`src/rtl/vga_timing_driver.sv`:
```
// 640x480@60 VGA raster timing: sync, pixel request, blanked RGB.
// Outputs decode straight from the h/v counters.
module vga_timing_driver #(
  parameter int   H_SYNC   = 96,
  parameter int   H_BACK   = 48,
  parameter int   H_DISP   = 640,
  parameter int   H_FRONT  = 16,
  parameter int   H_TOTAL  = 800,
  parameter int   V_SYNC   = 2,
  parameter int   V_BACK   = 33,
  parameter int   V_DISP   = 480,
  parameter int   V_FRONT  = 10,
  parameter int   V_TOTAL  = 525,
  parameter logic SYNC_POL = 1'b0
) (
  input  logic        driver_clk,
  input  logic        sys_rst_n,
  input  logic [29:0] pixel_data,
  output logic [9:0]  pixel_xpos,
  output logic [9:0]  pixel_ypos,
  output logic        data_req,
  output logic        vga_en,
  output logic        vga_hs,
  output logic        vga_vs,
  output logic [29:0] vga_rgb,
  output logic        frame_start
);

  localparam logic [9:0] H_LAST =
    10'(H_TOTAL - 1);
  localparam logic [9:0] V_LAST =
    10'(V_TOTAL - 1);
  localparam logic [9:0] H_SW =
    10'(H_SYNC);
  localparam logic [9:0] V_SW =
    10'(V_SYNC);
  localparam logic [9:0] H_ACT_S =
    10'(H_SYNC + H_BACK);
  localparam logic [9:0] H_ACT_E =
    10'(H_SYNC + H_BACK + H_DISP);
  localparam logic [9:0] H_REQ_S =
    10'(H_SYNC + H_BACK - 1);
  localparam logic [9:0] H_REQ_E =
    10'(H_SYNC + H_BACK + H_DISP - 1);
  localparam logic [9:0] V_ACT_S =
    10'(V_SYNC + V_BACK);
  localparam logic [9:0] V_ACT_E =
    10'(V_SYNC + V_BACK + V_DISP);

  if (H_SYNC + H_BACK + H_DISP + H_FRONT
      != H_TOTAL) begin : g_h_chk
    $error("horizontal totals disagree");
  end
  if (V_SYNC + V_BACK + V_DISP + V_FRONT
      != V_TOTAL) begin : g_v_chk
    $error("vertical totals disagree");
  end

  logic [9:0] cnt_h;
  logic [9:0] cnt_v;
  logic       h_wrap;
  logic       v_wrap;
  logic       v_act;
  logic       h_act;
  logic       h_req;

  assign h_wrap = (cnt_h == H_LAST);
  assign v_wrap = (cnt_v == V_LAST);

  always_ff @(posedge driver_clk or negedge sys_rst_n) begin
    if (!sys_rst_n) begin
      cnt_h <= '0;
    end else if (h_wrap) begin
      cnt_h <= '0;
    end else begin
      cnt_h <= cnt_h + 10'd1;
    end
  end

  always_ff @(posedge driver_clk or negedge sys_rst_n) begin
    if (!sys_rst_n) begin
      cnt_v <= '0;
    end else if (h_wrap) begin
      if (v_wrap) begin
        cnt_v <= '0;
      end else begin
        cnt_v <= cnt_v + 10'd1;
      end
    end
  end

  assign v_act = (cnt_v >= V_ACT_S) &&
                 (cnt_v <  V_ACT_E);
  assign h_act = (cnt_h >= H_ACT_S) &&
                 (cnt_h <  H_ACT_E);
  // Request leads the active window by one
  // cycle to absorb the pattern register.
  assign h_req = (cnt_h >= H_REQ_S) &&
                 (cnt_h <  H_REQ_E);

  assign vga_hs = (cnt_h < H_SW) ?
                  SYNC_POL : ~SYNC_POL;
  assign vga_vs = (cnt_v < V_SW) ?
                  SYNC_POL : ~SYNC_POL;

  assign vga_en   = v_act & h_act;
  assign data_req = v_act & h_req;

  assign pixel_xpos = data_req ?
                      (cnt_h - H_REQ_S) : '0;
  assign pixel_ypos = data_req ?
                      (cnt_v - V_ACT_S) : '0;

  assign vga_rgb = vga_en ? pixel_data : '0;

  assign frame_start = (cnt_h == '0) &&
                       (cnt_v == '0);

endmodule
```
`config.mk`:
```
export PLATFORM = ihp-sg13g2
export DESIGN_NAME = vga_timing_driver
export DESIGN_NICKNAME = d
export VERILOG_FILES = /design/src/rtl/vga_timing_driver.sv
export SDC_FILE = /design/constraint.sdc
export NUM_CORES = 1
export LEC_CHECK = 0
export BUFFER_PORTS_ARGS = -buffer_cell sg13g2_buf_4
export CAP_MARGIN = 0
export CORE_MARGIN = 20
export CORE_UTILIZATION = 40
export CTS_CLUSTER_SIZE = 6
export DETAILED_ROUTE_END_ITERATION = 12
export GPL_ROUTABILITY_DRIVEN = 0
export PLACE_DENSITY = 0.72
export SLEW_MARGIN = 25
export SYNTH_ARGS = -nofsm -noshare
export SYNTH_HDL_FRONTEND = slang
export SYNTH_SLANG_ARGS = --single-unit
```
`constraint.sdc`:
```
create_clock -name driver_clk -period 1.1 [get_ports driver_clk]
set_input_delay 0.055 -clock driver_clk [delete_from_list [all_inputs] [get_ports driver_clk]]
set_output_delay 0.055 -clock driver_clk [all_outputs]
set_load 0.05 [all_outputs]
```
==> results of run 1 <==
state kept, by name, summed over array words and instances (netlist names):
| name | count |
|---|---|
| cnt_h | 10 |
| cnt_v | 10 |
critical path: stages (launching register included):
cell and delay [ps]:
sg13g2_dfrbpq_2 200, sg13g2_nor4_2 210, sg13g2_and2_1 140, sg13g2_a22oi_1 120
sg13g2_nor3_2 170, sg13g2_buf_2 160, sg13g2_buf_8 90, sg13g2_and2_2 110
sg13g2_buf_8 90
metal layers:
metal	vias to the layer above	share of wire (%)
Metal1	1024	-
Metal5	-	0
Metal3	45	40
Metal4	0	2.2
Metal2	967	58
worst max path at each step:
| stage | end | slack [ps] | cells after the start |
|---|---|---|---|
| final | vga_rgb[18] | -440 | 8 |
| after global routing | vga_rgb[18] | -490 | 8 |
| after CTS | vga_rgb[15] | -280 | 8 |
| after detailed placement | vga_rgb[7] | -100 | 7 |
| after global placement | cnt_v[4] | -70 | 6 |
| after floorplan | frame_start | -290 | 4 |
layout make-up:
cell class                      instances  area share (%)
Inverter                                8           0.977
Timing Repair Buffer                  163            46.8
Clock buffer                            8            1.64
Sequential cell                        20            17.3
Multi-Input combinational cell        168            33.1
Tie cell                                1           0.126
cells in the mapped netlist (all sizes together):
cell type and number:
xor2 2, buf 13, and2 37, nand2b 2, or2 4, nand4 4
dfrbpq 20, xnor2 16, and4 2, inv 8, a22oi 2, o21ai 10
nand3b 2, nor2 27, nor2b 6, tielo 1, nand3 9, or4 1
nor3 8, or3 2, and3 1, nor4 7, a21o 3, nand2 14
a21oi 9
metrics by stage:
step	cell area (µm²)	setup WS [ps]	std cells	hold slack [ps]	total power (W)
after CTS	5310	-278	360	62.1	0.00142
after global placement	4600	-67.2	343	271	0.00105
after detailed placement	4600	-102	343	267	0.00105
final	5760	-444	368	66.8	0.00142
after global routing	5760	-493	368	55.1	0.00146
after floorplan	3110	-288	210	152	0.000985
logic make-up (layout without fill, tap and decap cells):
group                  after synthesis  after routing  synth area share [%]
XOR/XNOR                            18             18                  8.98
buffers and inverters               21            179                  9.35
AO/OA/AOI/OAI                       24             24                  7.98
other                                1              1                 0.249
flip-flops                          20             20                  33.7
AND/OR/NAND/NOR                    126            126                  39.8
repair_timing:
| action | 4_1_cts | 5_1_grt |
|---|---|---|
| resized for setup | 69 | 49 |
| setup endpoints to repair | 62 | 68 |
| setup buffers | 10 | 10 |
| pin swaps | 16 | 16 |
| cloned | 0 | 0 |
power by group:
group           total, W  internal [W]  switching (W)
logic          0.0000758     0.0000521      0.0000236
registers       0.000969      0.000969              0
clock network   0.000377      0.000198       0.000179
==> results.env, run 1 <==
FINAL_UTIL_PCT=85.3
POST_DRT_VIA_CELL_RATIO=5.53
DIE_HEIGHT_UM=125
CTS_HOLD_REPAIR.BUFFERS=0
NUMBER_OF_DIODES_ADDED_FOR_ANTENNA_FIXING=0
SYNTHDOMINANTCELLAREASHARE_PCT=33.7
WORSTSKEWPAIRLATENCY_PS=190
ARRIVAL_PS=1490
SYNTHDOMINANTAREACELLTYPE='sg13g2_dfrbpq_1'
RELSLEWSLACK_PCT=90.9
SYNTH_SEQ_CELLS=20
GLOBAL_ROUTE_TRACK_USAGE_ON_METAL3_PCT=12.4
CORE_REGION_AREA_MM2=0.00674
SYNTH_TOP_CELLS_BY_AREA='sg13g2_dfrbpq_1 (34%), sg13g2_and2_1 (12%), sg13g2_xnor2_1 (8.0%), sg13g2_nor2_1 (6.7%), sg13g2_buf_8 (3.2%)'
TIMING.MAX_CAP.VIOLATIONS=0
DETAILEDROUTE.FIRSTPASSITERATIONCOUNT=4
DIE_AREA_MM2=0.0157
GLOBALROUTEOVERFLOWTOTAL=0
MULTI_INPUT_AREA_MM2=0.00191
CLK_PATH_BUF_DEPTH=2
INITIALDRTVIOLATIONCOUNT=171
FIN_WS_PS=-444
POSTROUTEANTENNANETS=0
HP-CLASS='primary input to asynchronous set/reset pin'
LEAKAGE_nW=147
SYNTHESIS.AREA_PER_INSTANCE_UM2=13.9
GRT_PASS1_VIAS=2022
POWER_DENSITY_mW_PER_MM2=247
TIMING.CRITICAL_PATH.FROM_TYPE='register'
SYNTHESIS.AREA_MM2=0.00291
SYNTHDISTINCTLIBCELLS=34
WORST-PATH-MAX-FANOUT=3
MAXIMUM_NUMBER_OF_PINS_ON_ONE_NET_BEFORE_GLOBAL_ROUTE_REPAIR=9
MOST_UTILIZED_LAYER_IN_THE_GLOBAL_ROUTE_RESULT='Metal2'
NUM-NETS-FINAL=399
TIMING.CRITICAL_PATH.TO_TYPE='output port'
METAL2_USAGE_PCT=22.4
LAYOUT-DRIVE-GT1-SHARE_PCT=56.0
METAL4_USAGE_PCT=0.180
FIN_SETUP_TNS_PS=-20720
GRT_PASS1_WL_MM=14.6
TRITONCTS='built'
CRITICAL_PATH_REQUIRED_PS=1040
WIRE_PER_INST_UM=29.4
DETAIL_ROUTE.DRC_VIOLATIONS=0
FIN_CRIT_SHARE_PCT=140
MOST-COMMON-LAYOUT-CELLS='sg13g2_buf_8 (67), sg13g2_buf_1 (51), sg13g2_buf_4 (39), sg13g2_and2_2 (33)'
FANOUT_VIOLATIONS=0
GRTUSAGETOTAL_PCT=8.42
FINAL.FILL_COUNT=232
LAYOUT.CELLS.MOST_COMMON='sg13g2_buf_8'
SETUP-VIOLATIONS-FINAL=61
CTS_SINKS=20
SYNTHESIS.INSTANCES=210
NUMBER_OF_ANTENNA_VIOLATIONS_AT_THE_FIRST_CHECK_IN_GLOBAL_ROUTING=0
GRT_SETUP_UNREPAIRED='yes'
TIMING.REG2REG.WORST_PATH_DEPTH=8
NWELLTAPS=0
STARTPOINT='cnt_v[7]'
YOSYSWARNINGS=1
ROUTED_WIRELENGTH_MM=10.8
WIRELENGTH_METAL2_MM=6.25
SLEW_VIOLATIONS=0
TIMING.FINAL.CRIT_PERIOD_PS=1540
REGISTER_AREA_UM2=996
MAPPEDNETLISTNETS=242
NUMCTSBUFFERS=5
IO_PINS=87
VDD.IR_DROP.WORST_mV=5.43
CLOCK-ROOT-BUFFER='sg13g2_buf_4'
H_TREE_DEPTH_REPORTED_BY_CTS=2
METAL4_LENGTH_UM=233
VIAS=2036
CRITICAL_PATH_CLASS='register to output port'
DETAILEDPLACEMENTHPWL_MM=7.36
R2R-END='cnt_v[2]'
PORT_BUFFERS=85
METAL3_LENGTH_MM=4.33
FINALCLOCKSKEW_PS=4.72
REG2REG_SLACK_PS=-100
PLACEMENTROWS=21
SYN_TO_FINAL_GROWTH_PCT=97.8
INITIAL_UTILIZATION_PCT=43.2
MAX_FREQ_GHz=0.648
CLKSLEWWORSTSETUPHOLDPATHS_PS=50
WORSTREG2REGSTART='cnt_h[1]'
WORSTMARGINPINSLEW_PS=229
DIE-WIDTH_UM=125
HOLD_VIOL_FINAL=0
RUN_STATUS='complete, but fails checks'
SYNTH_SEQUENTIAL_AREA_RATIO_PCT=33.7
FAILED_CHECKS='setup timing'
No activity file was read; power rests on OpenSTA's default activity.
==> run 2, diff against run 1 <==
--- a/config.mk
+++ b/config.mk
@@ -12,7 +12,7 @@
 export CTS_CLUSTER_SIZE = 6
 export DETAILED_ROUTE_END_ITERATION = 12
 export GPL_ROUTABILITY_DRIVEN = 0
-export PLACE_DENSITY = 0.72
+export PLACE_DENSITY = 0.69
 export SLEW_MARGIN = 25
 export SYNTH_ARGS = -nofsm -noshare
 export SYNTH_HDL_FRONTEND = slang
==> constraint.sdc (replaced) <==
create_clock -name driver_clk -period 1.9 [get_ports driver_clk]
set_input_delay 0.095 -clock driver_clk [delete_from_list [all_inputs] [get_ports driver_clk]]
set_output_delay 0.095 -clock driver_clk [all_outputs]
set_load 0.05 [all_outputs]
==> run 2 against run 1 <==
Against the previous run:
- the flow now finishes without violations
- sequential share of layout area grew 6.7 points
- clock-buffer cell count fell by 3
- power is 44% lower
- via count is 22% lower
- first-iteration DRC count decreased by 60%
- final cell count decreased by 18%
- clock power shrank 50%
- sequential power is 42% lower
- critical path type unchanged
==> results.env, run 2 (synthesis gave the netlist of run 1 again) <==
GRT_PASS1_WL_MM=10.9  # -25%
GRTUSAGETOTAL_PCT=6.30  # -2.1 points
SETUP-VIOLATIONS-FINAL=0  # -100%
HOLD_VIOL_FINAL=0  # unchanged
TRITONCTS='built'
H_TREE_DEPTH_REPORTED_BY_CTS=2  # unchanged
MAXIMUM_NUMBER_OF_PINS_ON_ONE_NET_BEFORE_GLOBAL_ROUTE_REPAIR=9  # unchanged
DETAILEDPLACEMENTHPWL_MM=6.29  # -15%
NUMCTSBUFFERS=5  # unchanged
CTS_SINKS=20  # unchanged
TIMING.REG2REG.WORST_PATH_DEPTH=5  # -3
FIN_CRIT_SHARE_PCT=91.6
IO_PINS=87  # unchanged
CTS_HOLD_REPAIR.BUFFERS=0  # unchanged
METAL3_LENGTH_MM=4.02  # -7.2%
NWELLTAPS=0  # unchanged
LAYOUT.CELLS.MOST_COMMON='sg13g2_buf_4'
WORSTPATHCELLLIST='nor4_2, and2_1, a22oi_1, nor3_2, buf_2, buf_1, and2_1, buf_4'
POWER_DENSITY_mW_PER_MM2=194  # -22%
TIMING.CRITICAL_PATH.BUF_INV=3  # unchanged
CORE_REGION_AREA_MM2=0.00674  # unchanged
DIE_AREA_MM2=0.0157  # unchanged
TIMING.CRITICAL_PATH.FROM_TYPE='register'
WORSTMARGINPINSLEW_PS=270  # +41.0 ps
PLACEMENTROWS=21  # unchanged
CLOCK-ROOT-BUFFER='sg13g2_buf_4'
CRITICAL_PATH_REQUIRED_PS=1800  # +760 ps
LAYOUT-DRIVE-GT1-SHARE_PCT=32.7  # -23 points
REG2REG_SLACK_PS=510  # +610 ps
INITIALDRTVIOLATIONCOUNT=68  # -60%
ARRIVAL_PS=1650  # +160 ps
CTS_SETUP_BUFFERS=0  # -10
VIAS=1595  # -22%
FIN_SETUP_TNS_PS=0  # +20720 ps
CRIT_SLOWEST_CELL='sg13g2_dfrbpq_1'
R2R-END='cnt_v[6]'
INITIAL_UTILIZATION_PCT=43.2  # unchanged
PORT_BUFFERS=85  # unchanged
MOST-COMMON-LAYOUT-CELLS='sg13g2_buf_4 (90), sg13g2_and2_1 (37), sg13g2_nor2_1 (27), sg13g2_dfrbpq_1 (20), sg13g2_xnor2_1 (16)'
ROUTED_WIRELENGTH_MM=7.32  # -32%
FANOUT_VIOLATIONS=0  # unchanged
METAL4_LENGTH_UM=90  # -61%
STARTPOINT='cnt_v[6]'
CRITPATHCAPTURE='vga_rgb[26]'
FINAL_UTIL_PCT=60.6  # -25 points
GLOBALROUTEOVERFLOWTOTAL=0  # unchanged
WORSTSKEWPAIRLATENCY_PS=190  # about the same
GRT_SETUP_UNREPAIRED='no'
WORST-PATH-MAX-FANOUT=8  # +5
DIE_HEIGHT_UM=125  # unchanged
DETAILEDROUTE.FIRSTPASSITERATIONCOUNT=4  # unchanged
LARGEST_REGISTERS='cnt_h x10, cnt_v x10'
MAX_FREQ_GHz=0.574
SLEW_VIOLATIONS=0  # unchanged
CP_SLOWEST_STAGE_DELAY_PS=250  # +40 ps
DETAIL_ROUTE.DRC_VIOLATIONS=0  # unchanged
TIMING.CRITICAL_PATH.MAX_DELAY_FAMILY='simple AND/OR/NAND/NOR gates'
CRITICAL_PATH_CLASS='register to output port'
CRITICAL_PATH_DEPTH=8  # unchanged
TIMING.MAX_CAP.VIOLATIONS=0  # unchanged
LEAKAGE_nW=199  # +35%
HP-CLASS='primary input to asynchronous set/reset pin'
GRT_PASS1_VIAS=1617  # -20%
TIMING.FINAL.CRIT_PERIOD_PS=1740
RUN_STATUS='complete, no violations'
NUM-NETS-FINAL=334  # -16%
WORSTREG2REGSTART='cnt_h[0]'
RELSLEWSLACK_PCT=89.2  # -1.6 points
WIRE_PER_INST_UM=24.4  # -17%
POST_DRT_VIA_CELL_RATIO=5.32  # -3.9%
SYN_TO_FINAL_GROWTH_PCT=40.3
NUMBER_OF_ANTENNA_VIOLATIONS_AT_THE_FIRST_CHECK_IN_GLOBAL_ROUTING=0  # unchanged
POSTROUTEANTENNANETS=0  # unchanged
WIRELENGTH_METAL2_MM=3.21  # -49%
CLKSLEWWORSTSETUPHOLDPATHS_PS=40  # about the same
PATH_COMMON_CELL='sg13g2_and2_1'
TIMING.CRITICAL_PATH.TO_TYPE='output port'
DIE-WIDTH_UM=125  # unchanged
VDD.IR_DROP.WORST_mV=5.42  # -0.19%
FINALCLOCKSKEW_PS=4.07  # -0.645 ps
WHS_PS=107  # +40.1 ps
NUMBER_OF_DIODES_ADDED_FOR_ANTENNA_FIXING=0  # unchanged
CTS.REPAIR.RESIZED=0  # -100%
CLK_PATH_BUF_DEPTH=2  # unchanged
## run 2: metrics by stage
stage                     worst slack, ps  instances  total power [W]  instance area (µm²)
final                                 159        300         0.000792                 4080
after global routing                 5.02        300         0.000815                 4080
after CTS                             117        300         0.000797                 4080
after detailed placement              334        295         0.000609                 4010
after global placement                397        295         0.000609                 4010
after floorplan                       166        210         0.000569                 2910
## run 2: final cells by class
class                           instances  area (µm²)
Fill cell                             368        2660
Multi-Input combinational cell        168        1650
Timing Repair Buffer                   98        1330
Sequential cell                        20         980
Clock buffer                            5        72.6
Inverter                                8        43.5
Tie cell                                1        7.26
## run 2: power by group
group / switching (W) / internal, W
Combinational: 0.0000113 / 0.0000304
Sequential: 0 / 0.000560
Clock: 0.0000934 / 0.0000967
## run 2: how the worst min path moves through the flow
stage | startpoint | endpoint | slack (ps) | cells after the start
2_1_floorplan | sys_rst_n | cnt_h[0] | 190 | 0
3_3_place_gp | sys_rst_n | cnt_h[5] | 300 | 1
3_5_place_dp | sys_rst_n | cnt_h[5] | 300 | 1
4_1_cts | sys_rst_n | cnt_h[6] | 100 | 1
5_1_grt | sys_rst_n | cnt_h[6] | 100 | 1
6_report | sys_rst_n | cnt_h[6] | 110 | 1
## run 2: layer usage
layer,up-vias,share of wire (%),track usage (%)
Metal3,17,55,11.7
Metal5,-,0,0
Metal4,0,1.2,0
Metal1,886,-,-
Metal2,692,44,13.7
==> run 3, diff against run 2 <==
--- a/config.mk
+++ b/config.mk
@@ -6,13 +6,13 @@
 export NUM_CORES = 1
 export LEC_CHECK = 0
 export BUFFER_PORTS_ARGS = -buffer_cell sg13g2_buf_4
-export CAP_MARGIN = 0
+export CAP_MARGIN = 20
 export CORE_MARGIN = 20
-export CORE_UTILIZATION = 40
+export CORE_UTILIZATION = 53
 export CTS_CLUSTER_SIZE = 6
 export DETAILED_ROUTE_END_ITERATION = 12
 export GPL_ROUTABILITY_DRIVEN = 0
-export PLACE_DENSITY = 0.69
+export PLACE_DENSITY = 0.88
 export SLEW_MARGIN = 25
 export SYNTH_ARGS = -nofsm -noshare
 export SYNTH_HDL_FRONTEND = slang
==> run 3 against run 2 <==
Against the previous run:
- clock power barely moved
- global-route usage rose by 1.5 points
- clock skew rose by 1.9 ps
- maximum frequency barely moved
- combinational power barely moved
- clock-buffer cell count did not move
- flip-flop and latch count did not move
- non-clock buffer count did not move
- sequential share of layout area barely moved
- critical endpoint is now vga_rgb[25]
- largest cell class unchanged
- largest power group unchanged
==> results.env, run 3 (synthesis gave the netlist of run 1 again) <==
RUN_STATUS='complete, no violations'
GRTUSAGETOTAL_PCT=7.76  # +1.5 points
PORT_BUFFERS=85  # unchanged
RELSLEWSLACK_PCT=89.9  # +0.65 points
CRIT_SLOWEST_CELL='sg13g2_dfrbpq_1'
NUM-NETS-FINAL=334  # unchanged
LAYOUT-DRIVE-GT1-SHARE_PCT=32.3  # -0.33 points
FANOUT_VIOLATIONS=0  # unchanged
VDD.IR_DROP.WORST_mV=5.25  # -3.0%
NUMBER_OF_ANTENNA_VIOLATIONS_AT_THE_FIRST_CHECK_IN_GLOBAL_ROUTING=0  # unchanged
CLKSLEWWORSTSETUPHOLDPATHS_PS=40  # about the same
IO_PINS=87  # unchanged
DETAIL_ROUTE.DRC_VIOLATIONS=0  # unchanged
GRT_SETUP_UNREPAIRED='no'
GLOBALROUTEOVERFLOWTOTAL=0  # unchanged
WORSTSKEWPAIRLATENCY_PS=190  # about the same
DIE_HEIGHT_UM=114  # -8.9%
TIMING.CRITICAL_PATH.TO_TYPE='output port'
INITIAL_UTILIZATION_PCT=57.9  # +15 points
CP_SLOWEST_STAGE_DELAY_PS=240  # about the same
TIMING.CRITICAL_PATH.FROM_TYPE='register'
CTS_SINKS=20  # unchanged
TRITONCTS='built'
FINALCLOCKSKEW_PS=6.01  # +1.94 ps
POST_DRT_VIA_CELL_RATIO=5.53  # +4.1%
CLOCK-ROOT-BUFFER='sg13g2_buf_4'
LAYOUT.CELLS.MOST_COMMON='sg13g2_buf_4'
TIMING.FINAL.CRIT_PERIOD_PS=1740  # -1.47 ps
POWER_DENSITY_mW_PER_MM2=194  # about the same
FIN_CRIT_SHARE_PCT=91.6  # about the same
ROUTED_WIRELENGTH_MM=7.33  # +0.15%
DETAILEDROUTE.FIRSTPASSITERATIONCOUNT=4  # unchanged
DIE_AREA_MM2=0.0130  # -17%
CORE_REGION_AREA_MM2=0.00503  # -25%
GRT_PASS1_VIAS=1614  # -0.19%
LARGEST_REGISTERS='cnt_h x10, cnt_v x10'
NUMCTSBUFFERS=5  # unchanged
TIMING.CRITICAL_PATH.BUF_INV=3  # unchanged
INITIALDRTVIOLATIONCOUNT=63  # -7.4%
METAL4_LENGTH_UM=112  # +24%
POSTROUTEANTENNANETS=0  # unchanged
WIRE_PER_INST_UM=24.4  # +0.15%
LEAKAGE_nW=93.0  # -53%
SLEW_VIOLATIONS=0  # unchanged
PLACEMENTROWS=18  # -14%
SYN_TO_FINAL_GROWTH_PCT=40.3  # about the same
GRT_PASS1_WL_MM=10.9  # -0.59%
CTS_SETUP_BUFFERS=0  # unchanged
HP-CLASS='primary input to asynchronous set/reset pin'
ARRIVAL_PS=1640  # about the same
CRITICAL_PATH_CLASS='register to output port'
WORSTMARGINPINSLEW_PS=254  # -16.4 ps
WORSTPATHCELLLIST='nor4_2, and2_1, a22oi_1, nor3_2, buf_1, buf_1, and2_1, buf_4'
TIMING.CRITICAL_PATH.MAX_DELAY_FAMILY='simple AND/OR/NAND/NOR gates'
CTS.REPAIR.RESIZED=0  # unchanged
CRITICAL_PATH_REQUIRED_PS=1800  # about the same
WORST-PATH-MAX-FANOUT=8  # unchanged
MOST-COMMON-LAYOUT-CELLS='sg13g2_buf_4 (90), sg13g2_and2_1 (37), sg13g2_nor2_1 (27), sg13g2_dfrbpq_1 (20), sg13g2_xnor2_1 (16)'
METAL3_LENGTH_MM=3.96  # -1.3%
CTS_HOLD_REPAIR.BUFFERS=0  # unchanged
SETUP-VIOLATIONS-FINAL=0  # unchanged
DIE-WIDTH_UM=114  # -8.9%
TIMING.MAX_CAP.VIOLATIONS=0  # unchanged
CLK_PATH_BUF_DEPTH=2  # unchanged
VIAS=1660  # +4.1%
FIN_SETUP_TNS_PS=0  # unchanged
WIRELENGTH_METAL2_MM=3.25  # +1.3%
FIN_TOTAL_PWR_W=0.000791  # about the same
MAXIMUM_NUMBER_OF_PINS_ON_ONE_NET_BEFORE_GLOBAL_ROUTE_REPAIR=9  # unchanged
NWELLTAPS=0  # unchanged
DETAILEDPLACEMENTHPWL_MM=6.26  # -0.49%
MAX_FREQ_GHz=0.575  # about the same
NUMBER_OF_DIODES_ADDED_FOR_ANTENNA_FIXING=0  # unchanged
HOLD_VIOL_FINAL=0  # unchanged
H_TREE_DEPTH_REPORTED_BY_CTS=2  # unchanged
[run 3: cell types whose count changed in the layout (fill, tap and decap cells not counted)]
cell          delta
sg13g2_buf_1     +1
sg13g2_buf_2     -1
[run 3: per-layer routing]
layer / up-vias / GRT usage (%) / share of wire [%]
Metal4: 0 / 0 / 1.5
Metal3: 20 / 13.6 / 54
Metal2: 754 / 17.9 / 44
Metal1: 886 / - / -
Metal5: - / 0 / 0
[run 3: worst paths after layout]
check                               to  slack (ps)      start  cells after the start
min reg2reg                   cnt_h[6]         330   cnt_h[6]                      1
max reg2reg                   cnt_v[7]         580   cnt_h[0]                      5
min in group driver_clk       cnt_h[6]         330   cnt_h[6]                      1
max in group asynchronous     cnt_v[3]        1260  sys_rst_n                      3
max                        vga_rgb[25]         160   cnt_v[6]                      8
min                           cnt_v[2]         110  sys_rst_n                      1
[run 3: where the power goes]
group	switching, W	internal, W
clock	0.0000927	0.0000967
sequential	0	0.000560
combinational	0.0000116	0.0000301
total	0.000104	0.000687
[run 3: layout make-up]
class / count / area [µm²]
multi-input combinational: 168 / 1650
timing repair buffer: 98 / 1330
sequential: 20 / 980
fill: 225 / 947
clock buffer: 5 / 72.6
inverter: 8 / 43.5
tie: 1 / 7.26
[run 3: metrics by stage]
| step | cell area, µm² | hold slack (ps) | utilization (%) | std cells | worst slack, ps |
|---|---|---|---|---|---|
| 3_3_place_gp | 4010 | 310 | 79.7 | 295 | 400 |
| 2_1_floorplan | 2910 | 192 | - | 210 | 166 |
| 4_1_cts | 4080 | 109 | 81.2 | 300 | 145 |
| 3_5_place_dp | 4010 | 311 | 79.7 | 295 | 357 |
| 6_report | 4080 | 114 | 81.2 | 300 | 160 |
| 5_1_grt | 4080 | 99.3 | 81.2 | 300 | 14.4 |
